### src/rtl/util_axis_1553_encoder.sv
// MIL-STD-1553 Manchester II transmitter: AXI-Stream 16-bit word in, differential pair out.
// A one-deep holding register feeds the shift engine so words can run back-to-back.
module util_axis_1553_encoder #(
  parameter int clock_speed = 100000000,
  parameter int gap_bits    = 0
) (
  input  logic        aclk,
  input  logic        arstn,
  input  logic [15:0] s_axis_tdata,
  input  logic        s_axis_tvalid,
  input  logic [7:0]  s_axis_tuser,
  output logic        s_axis_tready,
  output logic [1:0]  diff
);

  localparam int H  = clock_speed / 2000000;
  localparam int CW = (H > 1) ? $clog2(H) : 1;
  localparam int G  = gap_bits * 2 * H;
  localparam int GW = (G > 1) ? $clog2(G) : 1;
  localparam logic [CW-1:0] C_LAST = CW'(H - 1);
  localparam logic [GW-1:0] G_LAST = (G > 0) ? GW'(G - 1) : '0;

  typedef enum logic [2:0] {S_IDLE, S_SYNC, S_DATA, S_PARITY, S_GAP} state_t;

  state_t        r_state;
  logic [CW-1:0] r_cnt;
  logic [5:0]    r_idx;
  logic [GW-1:0] r_gap;
  logic [16:0]   r_shift;
  logic          r_cmd;
  logic [15:0]   r_hold_data;
  logic          r_hold_cmd;
  logic          r_hold_inv;
  logic          r_full;
  logic          r_tready;
  logic [1:0]    r_diff;

  logic w_hs;
  logic w_half_end;
  logic w_word_end;
  logic w_gap_end;
  logic w_load;
  logic w_active;
  logic w_level;
  logic w_unused_tuser;

  assign w_unused_tuser = ^s_axis_tuser[7:2];
  assign s_axis_tready  = r_tready;
  assign diff           = r_diff;

  always_comb begin
    w_hs       = s_axis_tvalid & r_tready;
    w_half_end = (r_cnt == C_LAST);
    w_word_end = (r_state == S_PARITY) && (r_idx == 6'd39) && w_half_end;
    w_gap_end  = (r_state == S_GAP) && (r_gap == G_LAST);
    w_load     = r_full && ((r_state == S_IDLE) || (w_word_end && (G == 0)) || w_gap_end);
    w_active   = (r_state == S_SYNC) || (r_state == S_DATA) || (r_state == S_PARITY);
    // Sync is 3 half-bits of one level then 3 of the other; bits send ~b then b.
    if (r_state == S_SYNC) w_level = (r_idx >= 6'd3) ^ ~r_cmd;
    else                   w_level = r_idx[0] ? r_shift[16] : ~r_shift[16];
  end

  // Holding register: tready mirrors "empty" one edge later.
  always_ff @(posedge aclk) begin
    if (!arstn) begin
      r_full      <= 1'b0;
      r_tready    <= 1'b0;
      r_hold_data <= '0;
      r_hold_cmd  <= 1'b0;
      r_hold_inv  <= 1'b0;
    end else begin
      if (w_hs) begin
        r_hold_data <= s_axis_tdata;
        r_hold_cmd  <= s_axis_tuser[0];
        r_hold_inv  <= s_axis_tuser[1];
      end
      r_full   <= w_hs | (r_full & ~w_load);
      r_tready <= ~(w_hs | (r_full & ~w_load));
    end
  end

  // Shift engine: diff is registered from the current state, one cycle behind it.
  always_ff @(posedge aclk) begin
    if (!arstn) begin
      r_state <= S_IDLE;
      r_cnt   <= '0;
      r_idx   <= '0;
      r_gap   <= '0;
      r_shift <= '0;
      r_cmd   <= 1'b0;
      r_diff  <= 2'b00;
    end else begin
      r_diff <= w_active ? {~w_level, w_level} : 2'b00;
      if (w_load) begin
        r_state <= S_SYNC;
        r_cnt   <= '0;
        r_idx   <= '0;
        r_gap   <= '0;
        r_shift <= {r_hold_data, (~^r_hold_data) ^ r_hold_inv};
        r_cmd   <= r_hold_cmd;
      end else begin
        case (r_state)
          S_IDLE: begin
            r_cnt <= '0;
            r_idx <= '0;
            r_gap <= '0;
          end
          S_SYNC, S_DATA, S_PARITY: begin
            if (w_half_end) begin
              r_cnt <= '0;
              r_idx <= r_idx + 6'd1;
              if ((r_state != S_SYNC) && r_idx[0]) r_shift <= {r_shift[15:0], 1'b0};
              if (r_idx == 6'd5)       r_state <= S_DATA;
              else if (r_idx == 6'd37) r_state <= S_PARITY;
              else if (r_idx == 6'd39) r_state <= (G > 0) ? S_GAP : S_IDLE;
            end else begin
              r_cnt <= r_cnt + 1'b1;
            end
          end
          S_GAP: begin
            if (w_gap_end) begin
              r_state <= S_IDLE;
              r_gap   <= '0;
            end else begin
              r_gap <= r_gap + 1'b1;
            end
          end
          default: r_state <= S_IDLE;
        endcase
      end
    end
  end

endmodule
### config.mk
export PLATFORM = ihp-sg13g2
export DESIGN_NAME = util_axis_1553_encoder
export DESIGN_NICKNAME = d
export VERILOG_FILES = /design/src/rtl/util_axis_1553_encoder.sv
export SDC_FILE = /design/constraint.sdc
export NUM_CORES = 1
export LEC_CHECK = 0
export ABC_AREA = 1
export BUFFER_PORTS_ARGS = -buffer_cell sg13g2_buf_2
export CAP_MARGIN = 0
export CORE_ASPECT_RATIO = 1.1
export CORE_MARGIN = 25
export CORE_UTILIZATION = 63
export DETAILED_ROUTE_END_ITERATION = 10
export PLACE_DENSITY = 0.94
export SLEW_MARGIN = 5
export SYNTH_ARGS = -nofsm -noshare
export SYNTH_HDL_FRONTEND = slang
export SYNTH_SLANG_ARGS = --single-unit
### constraint.sdc
create_clock -name aclk -period 2.1 [get_ports aclk]
set_input_delay 0.42 -clock aclk [delete_from_list [all_inputs] [get_ports aclk]]
set_output_delay 0.42 -clock aclk [all_outputs]
set_load 0.1 [all_outputs]
==> results of run 1 <==
-- power by group through the flow --
stage,clock [mW],combinational (mW),sequential [mW]
2_1_floorplan,0,0.156,1.51
3_3_place_gp,0,0.201,1.51
3_5_place_dp,0,0.214,1.51
4_1_cts,0.378,0.218,1.49
5_1_grt,0.417,0.252,1.49
6_report,0.365,0.220,1.49
-- final timing paths --
kind	startpoint	end
setup / recovery	r_cnt[0]	r_shift[11]
hold / removal	r_hold_cmd	r_hold_cmd
setup reg to reg	r_cnt[0]	r_shift[11]
hold reg to reg	r_hold_cmd	r_hold_cmd
-- worst reg2reg max path: cells and delay by family (launching register included) --
family                 cells  stage delay (ns)
AOI/OAI and AO/OA          2             0.18
buffers and inverters      2             0.33
DFF                        1             0.24
and+or+nand+nor            5             0.78
-- metrics by stage --
stage	area [sq um]	util, %	power, mW	std cells	hold WS, ns
floorplan	5430	-	1.67	379	0.269
global placement	5600	73.0	1.71	407	0.282
detailed placement	5600	73.0	1.72	407	0.283
CTS	5740	74.9	2.09	418	0.298
global route	5740	74.9	2.16	418	0.323
finish	5740	74.9	2.08	418	0.295
-- per-layer routing --
| layer | part of all wire (%) | track usage [%] |
|---|---|---|
| Metal5 | 0 | 0 |
| Metal4 | 6.5 | 0.122 |
| Metal3 | 38 | 7.63 |
| Metal2 | 56 | 17.7 |
-- final cells by class --
cell class | instances | share of cell area (%)
repair buffers | 43 | 6.17
clock buffers | 9 | 2.28
flip-flops and latches | 54 | 46.1
clock inverters | 2 | 0.190
inverters | 49 | 4.78
multi-input cells | 207 | 33.6
tie cells | 54 | 6.83
-- Yosys cell counts (2+ instances only) --
cell type  number
nand3_1         5
nand4_1         2
buf_8           4
and2_1          4
inv_1          47
nor3_1          5
xor2_1          6
xnor2_1        16
nor2b_1         3
dfrbpq_1       54
nand3b_1        3
o21ai_1        55
buf_1           8
nand2_1        22
buf_4           2
a21oi_1        42
nor2_1         36
-- flip-flops by register name (all words and copies together) (netlist names) --
name           count
r_shift           17
r_hold_cmd         1
r_hold_data       16
r_cnt              6
r_cmd              1
r_full             1
r_idx              6
s_axis_tready      1
diff               2
r_state            2
r_hold_inv         1
-- cell families (layout without fill, tap and decap cells) --
| kind of cell | Yosys count | count (layout) | synth area share [%] |
|---|---|---|---|
| other cells | 1 | 54 | 0.144 |
| xor+xnor | 22 | 22 | 6.33 |
| compound gates | 98 | 98 | 17.6 |
| buf+inv | 64 | 103 | 9.20 |
| simple gates | 87 | 87 | 14.3 |
| flops | 54 | 54 | 52.4 |
==> out/metrics.csv, run 1 <==
metric,value,unit
status,"finished, final reports clean",
# diodes,0,
Logic pwr share,10.6,%
CP bufs+invs,2,
synth unique cells,29,
DRC,0,
max_cap viols,0,
Die ar.,19500,sq um
Final TNS setup,0,ns
Starting Density,65.9,%
CP top delay family,simple AND/OR/NAND/NOR gates,
# IOs,30,
CP Max Fanout,8,
worst slew pin tran,0.235,ns
vias per inst,5.42,
Worst slew margin,90.6,%
Die Span X,135,um
Multi-input gate area,1930,sq um
H-tree levels,3,
via count,2266,
clock share of power,17.6,%
Mean Syn Cell Area,15.5,sq um
critical-path cell list,nand4_1 > nor3_2 > nand2_1 > nor2b_1 > buf_1 > buf_1 > o21ai_1 > a21oi_1 > nor2_1,
Metal3 wire length,2980,um
Yosys warnings,1,
Cells after Synth,326,
cell-internal power,1.71,mW
dpl hpwl,6250,um
CTS-repair resized insts,0,
final worst slack,0.463,ns
worst hold path type,reg -> reg,
FF-to-FF setup slack,0.46,ns
routability cong.,0.478,
pins over their fanout limit,0,
"top cells by area, synth","dfrbpq_1 (52%), o21ai_1 (9.9%), a21oi_1 (7.5%)",
"commonest non-fill, non-tap cell in the layout",o21ai_1,
"Slew Viols, Final",0,
critical path depth,9,
"Hold Violations, Final",0,
Setup WS pre-CTS,0.494,ns
Period minus WS final,1.64,ns
cell area after synthesis,5050,sq um
# nets final,445,
Worst-Skew Late Latency,0.22,ns
Tap Cells,0,
final wirelength,7900,um
fin crit share,77.9,%
CTS tree,done,
top cell type's share of synthesized area,52.4,%
Root Driver,buf_4,
number of global-route vias before repair,2184,
CP max stage delay,0.24,ns
area grow syn2layout,13.7,%
antenna violations before repair,0,
first-pass GRT wire length,13200,um
grt ovf,0,
most frequent cells in the layout,"o21ai_1 (55), dfrbpq_1 (54), tiehi (54), inv_1 (49), a21oi_1 (42)",
Yosys reg bits,54,
cts hold-fix bufs,0,
CTS Sinks,54,
hold depth,2,
post-route ant nets,0,
DR WL/cell,18.9,um
Metal4 WL,516,um
Sw Pwr,371,uW
leading area contributor after synthesis,dfrbpq_1,
Critical Path RT,2.21,ns
"Top cell by count, worst path",buf_1,
fmax,611,MHz
kind of critical path,reg -> reg,
RSZ-0062 raised after global routing,no,
Std-Cell Rows,24,
first drt pass iteration count,4,
Max Clock Skew,0.00396,ns
Worst-path clk slew,0.05,ns
Num CTS Buffers,9,
Die Height,144,um
register area,2650,sq um
largest net degree at the start of global routing,9,
peak supply drop,2.64,mV
switching share of power,17.8,%
DR iter-0 viols,274,
arrival time of the worst setup path,1.75,ns
Total GRT Usage,6.04,%
CORE AREA,7660,sq um
Flop pwr share,71.8,%
share of cells above drive strength 1,9.09,%
fill cell count,342,
P per Cell Area,362,nW/um^2
Metal2 WL,4410,um
Reg2Reg Depth,9,
CP endpoint kind,flip-flop,
Final setup viols,0,
slowest CP cell,dfrbpq_1,
# port buffers,23,
Post-CTS Setup Repair Bufs,0,
cell leakage power,147,nW
crit path launch type,flip-flop,
register area share after synthesis,52.4,%
Max clock buf depth,2,
most used flip-flop cell after synthesis,dfrbpq_1,
(Power assumes the default switching activity.)
==> inputs of run 2 (changes only) <==
- CORE_UTILIZATION: 63 -> 53
- PLACE_DENSITY: 0.94 -> 0.85
- clock period: 2.1 -> 1.4 ns (I/O delays scaled with it)
==> run 2 against run 1 <==
Core utilization down 9.5 points. Clock power up 51%. Via count down 2.4%. Critical endpoint is now r_shift[9]. Largest power group unchanged.
==> out/metrics.csv, run 2 (synthesis gave the netlist of run 1 again) <==
metric,value,unit
Num CTS Buffers,9,
Reg2Reg Depth,9,
DRC,0,
max_cap viols,0,
# IOs,30,
first drt pass iteration count,4,
most frequent cells in the layout,"o21ai_1 (55), tiehi (54), dfrbpq_1 (52), inv_1 (49), a21oi_1 (42)",
final wirelength,7660,um
peak supply drop,4.79,mV
Period minus WS final,1.29,ns
Die ar.,21800,sq um
first-pass GRT wire length,12900,um
Total GRT Usage,5.22,%
critical path endpoint,r_shift[9],
Root Driver,buf_4,
fmax,777,MHz
post-route ant nets,0,
status,"finished, final reports clean",
Final TNS setup,0,ns
DR WL/cell,17.8,um
CORE AREA,9060,sq um
via count,2212,
DR iter-0 viols,99,
Largest register FFs,17,
CP max stage delay,0.21,ns
Starting Density,55.7,%
"Slew Viols, Final",0,
Die Height,152,um
grt ovf,0,
dpl hpwl,6030,um
slowest CP cell,nor3_2,
pins over their fanout limit,0,
CTS tree,done,
Tap Cells,0,
fill cell count,458,
CP bufs+invs,3,
antenna violations before repair,0,
placed cell areas,5730,sq um
Top reg by flops,r_shift,
area grow syn2layout,17.3,%
routability cong.,0.493,
FF-to-FF setup slack,0.11,ns
critical-path cell list,inv_1 > nand4_1 > nor3_2 > o21ai_1 > nor2b_2 > inv_4 > buf_4 > o21ai_1 > nor2_2,
Final Util,65.4,%
vias per inst,5.14,
H-tree levels,3,
crit path launch type,flip-flop,
number of global-route vias before repair,2221,
"Hold Violations, Final",0,
"commonest non-fill, non-tap cell in the layout",o21ai_1,
Worst-path clk slew,0.05,ns
Die Span X,143,um
CP top delay family,simple AND/OR/NAND/NOR gates,
worst hold path type,in -> reg,
Top Registers,"r_shift (17), r_hold_data (16)",
P per Cell Area,527,nW/um^2
arrival time of the worst setup path,1.40,ns
# nets final,457,
Max clock buf depth,2,
CP startpoint,r_cnt[2],
worst slew pin tran,0.215,ns
cell leakage power,223,nW
fin crit share,92.0,%
Critical Path RT,1.51,ns
Worst slew margin,91.4,%
reg-to-reg critical path endpoint,r_shift[9],
critical path depth,9,
share of cells above drive strength 1,11.6,%
CTS Sinks,54,
cell count after placement,416,
kind of critical path,reg -> reg,
worst hold margin,0.244,ns
RSZ-0062 raised after global routing,no,
# diodes,0,
post-route cell area,5920,sq um
largest net degree at the start of global routing,9,
fin cells,430,
"Top cell by count, worst path",o21ai_1,
CP endpoint kind,flip-flop,
CP Max Fanout,8,
FF-to-FF Start,r_cnt[2],
Max Clock Skew,0.00612,ns
Std-Cell Rows,26,
Worst-Skew Late Latency,0.23,ns
# port buffers,23,
Final setup viols,0,
## run 2: cell types whose count changed in the layout (fill, tap and decap cells not counted), sizes merged
cell  before  now
buf       52   64
## run 2: what timing repair did
item / CTS / global route
hold buffers: 0 / 0
setup buffers: 0 / 3
setup endpoints to repair: 0 / 10
resized for setup: 0 / 9
## run 2: layout make-up
| type | count | area, sq um | share of cell area (%) |
|---|---|---|---|
| inverter | 49 | 274 | 4.63 |
| timing repair buffer | 55 | 523 | 8.83 |
| clock inverter | 2 | 10.9 | 0.184 |
| clock buffer | 9 | 131 | 2.21 |
| sequential | 54 | 2650 | 44.7 |
| multi-input combinational | 207 | 1940 | 32.8 |
| tie | 54 | 392 | 6.62 |
## run 2: stage by stage
| stage | power, mW | setup WS, ns |
|---|---|---|
| CTS | 3.13 | 0.0786 |
| floorplan | 2.50 | 0.220 |
| global route | 3.26 | 0.00858 |
| detailed placement | 2.59 | 0.110 |
| finish | 3.12 | 0.113 |
| global placement | 2.57 | 0.173 |
## run 2: power breakdown
group          switching, mW  total, mW  internal (mW)
clock                  0.309      0.550          0.241
sequential            0.0409       2.24           2.20
combinational          0.200      0.331          0.130
total                  0.550       3.12           2.57
## run 2: worst min-delay path, cell delays in order
cell and delay, ns:
buf_2 0.06, o21ai_1 0.08, a21oi_1 0.03
## run 2: worst min-delay path by stage
stage	start	to	slack, ns	cells after the start
floorplan	r_hold_cmd	r_hold_cmd	0.27	2
global placement	r_hold_cmd	r_hold_cmd	0.28	2
detailed placement	r_hold_cmd	r_hold_cmd	0.29	2
CTS	s_axis_tdata[11]	r_hold_data[11]	0.23	3
global route	s_axis_tdata[3]	r_hold_data[3]	0.22	3
finish	s_axis_tdata[11]	r_hold_data[11]	0.24	3
## run 2: routing by layer
layer	track usage [%]	routed length [um]	share of wire, %	vias to the layer above
Metal3	7.30	2980	39	42
Metal5	0	0	0	-
Metal2	14.1	4540	59	920
Metal1	-	-	-	1250
Metal4	0.166	144	1.9	0
==> inputs of run 3 (changes only) <==
- SETUP_SLACK_MARGIN: default -> 0.3
==> run 3 against run 2 <==
The run now ends with negative setup slack unresolved. Clock skew down 0.00058 ns. First-iteration DRC count grew 70%. Count of clock-buffer cells in the layout is 5 higher. Maximum frequency is 9.3% lower. Sequential share of layout area fell by 2.7 points. Global-route usage up 0.40 points. Non-clock buffer count is 26 higher. Combinational power grew 14%. Sequential power about the same. Via count up 7.4%. Power is 3.6% higher. Critical path type unchanged. Largest cell class unchanged. Largest power group unchanged. Highest routed layer is now Metal5.
==> out/metrics.csv, run 3 (synthesis gave the netlist of run 1 again) <==
metric,value,unit
Worst slew margin,90.4,%
hold path startpoint,arstn,
CTS Sinks,54,
Final TNS setup,-0.0317,ns
DR iter-0 viols,168,
vias per inst,5.15,
most frequent cells in the layout,"o21ai_1 (55), tiehi (54), dfrbpq_1 (48), inv_1 (47), buf_1 (43)",
reg-to-reg critical path endpoint,r_shift[6],
"Hold Violations, Final",0,
antenna violations before repair,0,
Starting Density,55.7,%
Worst-Skew Late Latency,0.23,ns
number of global-route vias before repair,2338,
share of cells above drive strength 1,18.4,%
# port buffers,23,
fmax,705,MHz
cell leakage power,211,nW
clock share of power,19.0,%
first-pass GRT wire length,14000,um
Die Height,152,um
Period minus WS final,1.42,ns
final wirelength,8950,um
switching share of power,18.5,%
"Slew Viols, Final",0,
Setup WS pre-CTS,0.0617,ns
kind of critical path,reg -> reg,
dpl hpwl,6260,um
first drt pass iteration count,4,
failing checks,negative setup slack,
Hold Path Sink,r_hold_data[0],
# nets final,483,
arrival time of the worst setup path,1.53,ns
FF-to-FF Start,r_cnt[1],
grt ovf,0,
via count,2376,
crit path launch type,flip-flop,
Total GRT Usage,5.61,%
CP endpoint kind,flip-flop,
H-tree levels,3,
Critical Path RT,1.52,ns
Reg2Reg Depth,11,
FF-to-FF setup slack,-0.02,ns
hold depth,3,
DRC,0,
Logic pwr share,11.7,%
Max clock buf depth,2,
CORE AREA,9060,sq um
pins over their fanout limit,0,
CTS tree,done,
# IOs,30,
peak supply drop,4.38,mV
Std-Cell Rows,26,
Flop pwr share,69.3,%
routability cong.,0.486,
Die Span X,143,um
worst hold path type,in -> reg,
# diodes,0,
Die ar.,21800,sq um
Root Driver,buf_4,
final worst slack,-0.0187,ns
Worst-path clk slew,0.05,ns
Sw Pwr,596,uW
Tap Cells,0,
worst slew pin tran,0.240,ns
Max Clock Skew,0.00554,ns
P per Cell Area,511,nW/um^2
post-route ant nets,0,
Final setup viols,3,
cell-internal power,2.63,mW
status,finished with violations,
Top reg by flops,r_shift,
max_cap viols,0,
DR WL/cell,19.4,um
CP Max Fanout,8,
RSZ-0062 raised after global routing,yes,
fin crit share,101,%
area grow syn2layout,25.2,%
fill cell count,405,
Num CTS Buffers,9,
Largest register FFs,17,
"commonest non-fill, non-tap cell in the layout",o21ai_1,
Top Registers,"r_shift (17), r_hold_data (16)",
largest net degree at the start of global routing,9,
## run 3: metrics by stage
step	power, mW	area, sq um	std cells	utilization (%)	hold slack [ns]
floorplan	2.51	5450	379	-	0.259
global placement	2.57	5670	412	62.6	0.272
detailed placement	2.59	5670	412	62.6	0.289
CTS	3.22	6140	450	67.8	0.234
global route	3.36	6320	461	69.8	0.222
finish	3.23	6320	461	69.8	0.244
## run 3: final cells by class
cell class	count	area, sq um	share of cell area (%)
clock inverters	2	10.9	0.172
inverters	49	278	4.39
multi-input cells	207	2020	32.0
repair buffers	81	793	12.6
tie cells	54	392	6.20
flip-flops and latches	54	2660	42.0
clock buffers	14	167	2.64
## run 3: what timing repair did
action	in CTS	in global routing
endpoints found under the setup margin	29	34
pin swaps	10	9
hold buffers	0	0
resized for setup	26	22
setup buffers	22	11
## run 3: layer usage
layer,vias up,GRT usage (%),routed length [um]
Metal4,4,0,516
Metal5,-,0,65
Metal2,992,15.6,5200
Metal3,72,7.66,3180
Metal1,1308,-,-
## run 3: worst max path at each step
stage / startpoint / endpoint / slack [ns]
4_1_cts: r_cnt[2] / r_idx[0] / 0.08
5_1_grt: r_cnt[1] / r_shift[16] / -0.12
6_report: r_cnt[1] / r_shift[6] / -0.02
3_5_place_dp: r_cnt[0] / r_shift[12] / 0.06
3_3_place_gp: r_cnt[0] / r_shift[12] / 0.12
2_1_floorplan: r_cnt[1] / s_axis_tready / 0.23
## run 3: power by group through the flow
stage / logic (mW) / registers [mW] / clock network [mW]
finish: 0.378 / 2.24 / 0.614
global route: 0.423 / 2.24 / 0.695
CTS: 0.358 / 2.24 / 0.626
detailed placement: 0.323 / 2.27 / 0
global placement: 0.308 / 2.26 / 0
floorplan: 0.236 / 2.27 / 0
## run 3: critical path, stage by stage (launching register included)
cell and delay, ns:
dfrbpq_2 0.20, inv_2 0.04, nand4_1 0.14, nor3_2 0.16, buf_2 0.13, o21ai_1 0.09, nor2b_2 0.11, inv_4 0.07
buf_2 0.09, buf_8 0.08, o21ai_1 0.12, nor2_1 0.06
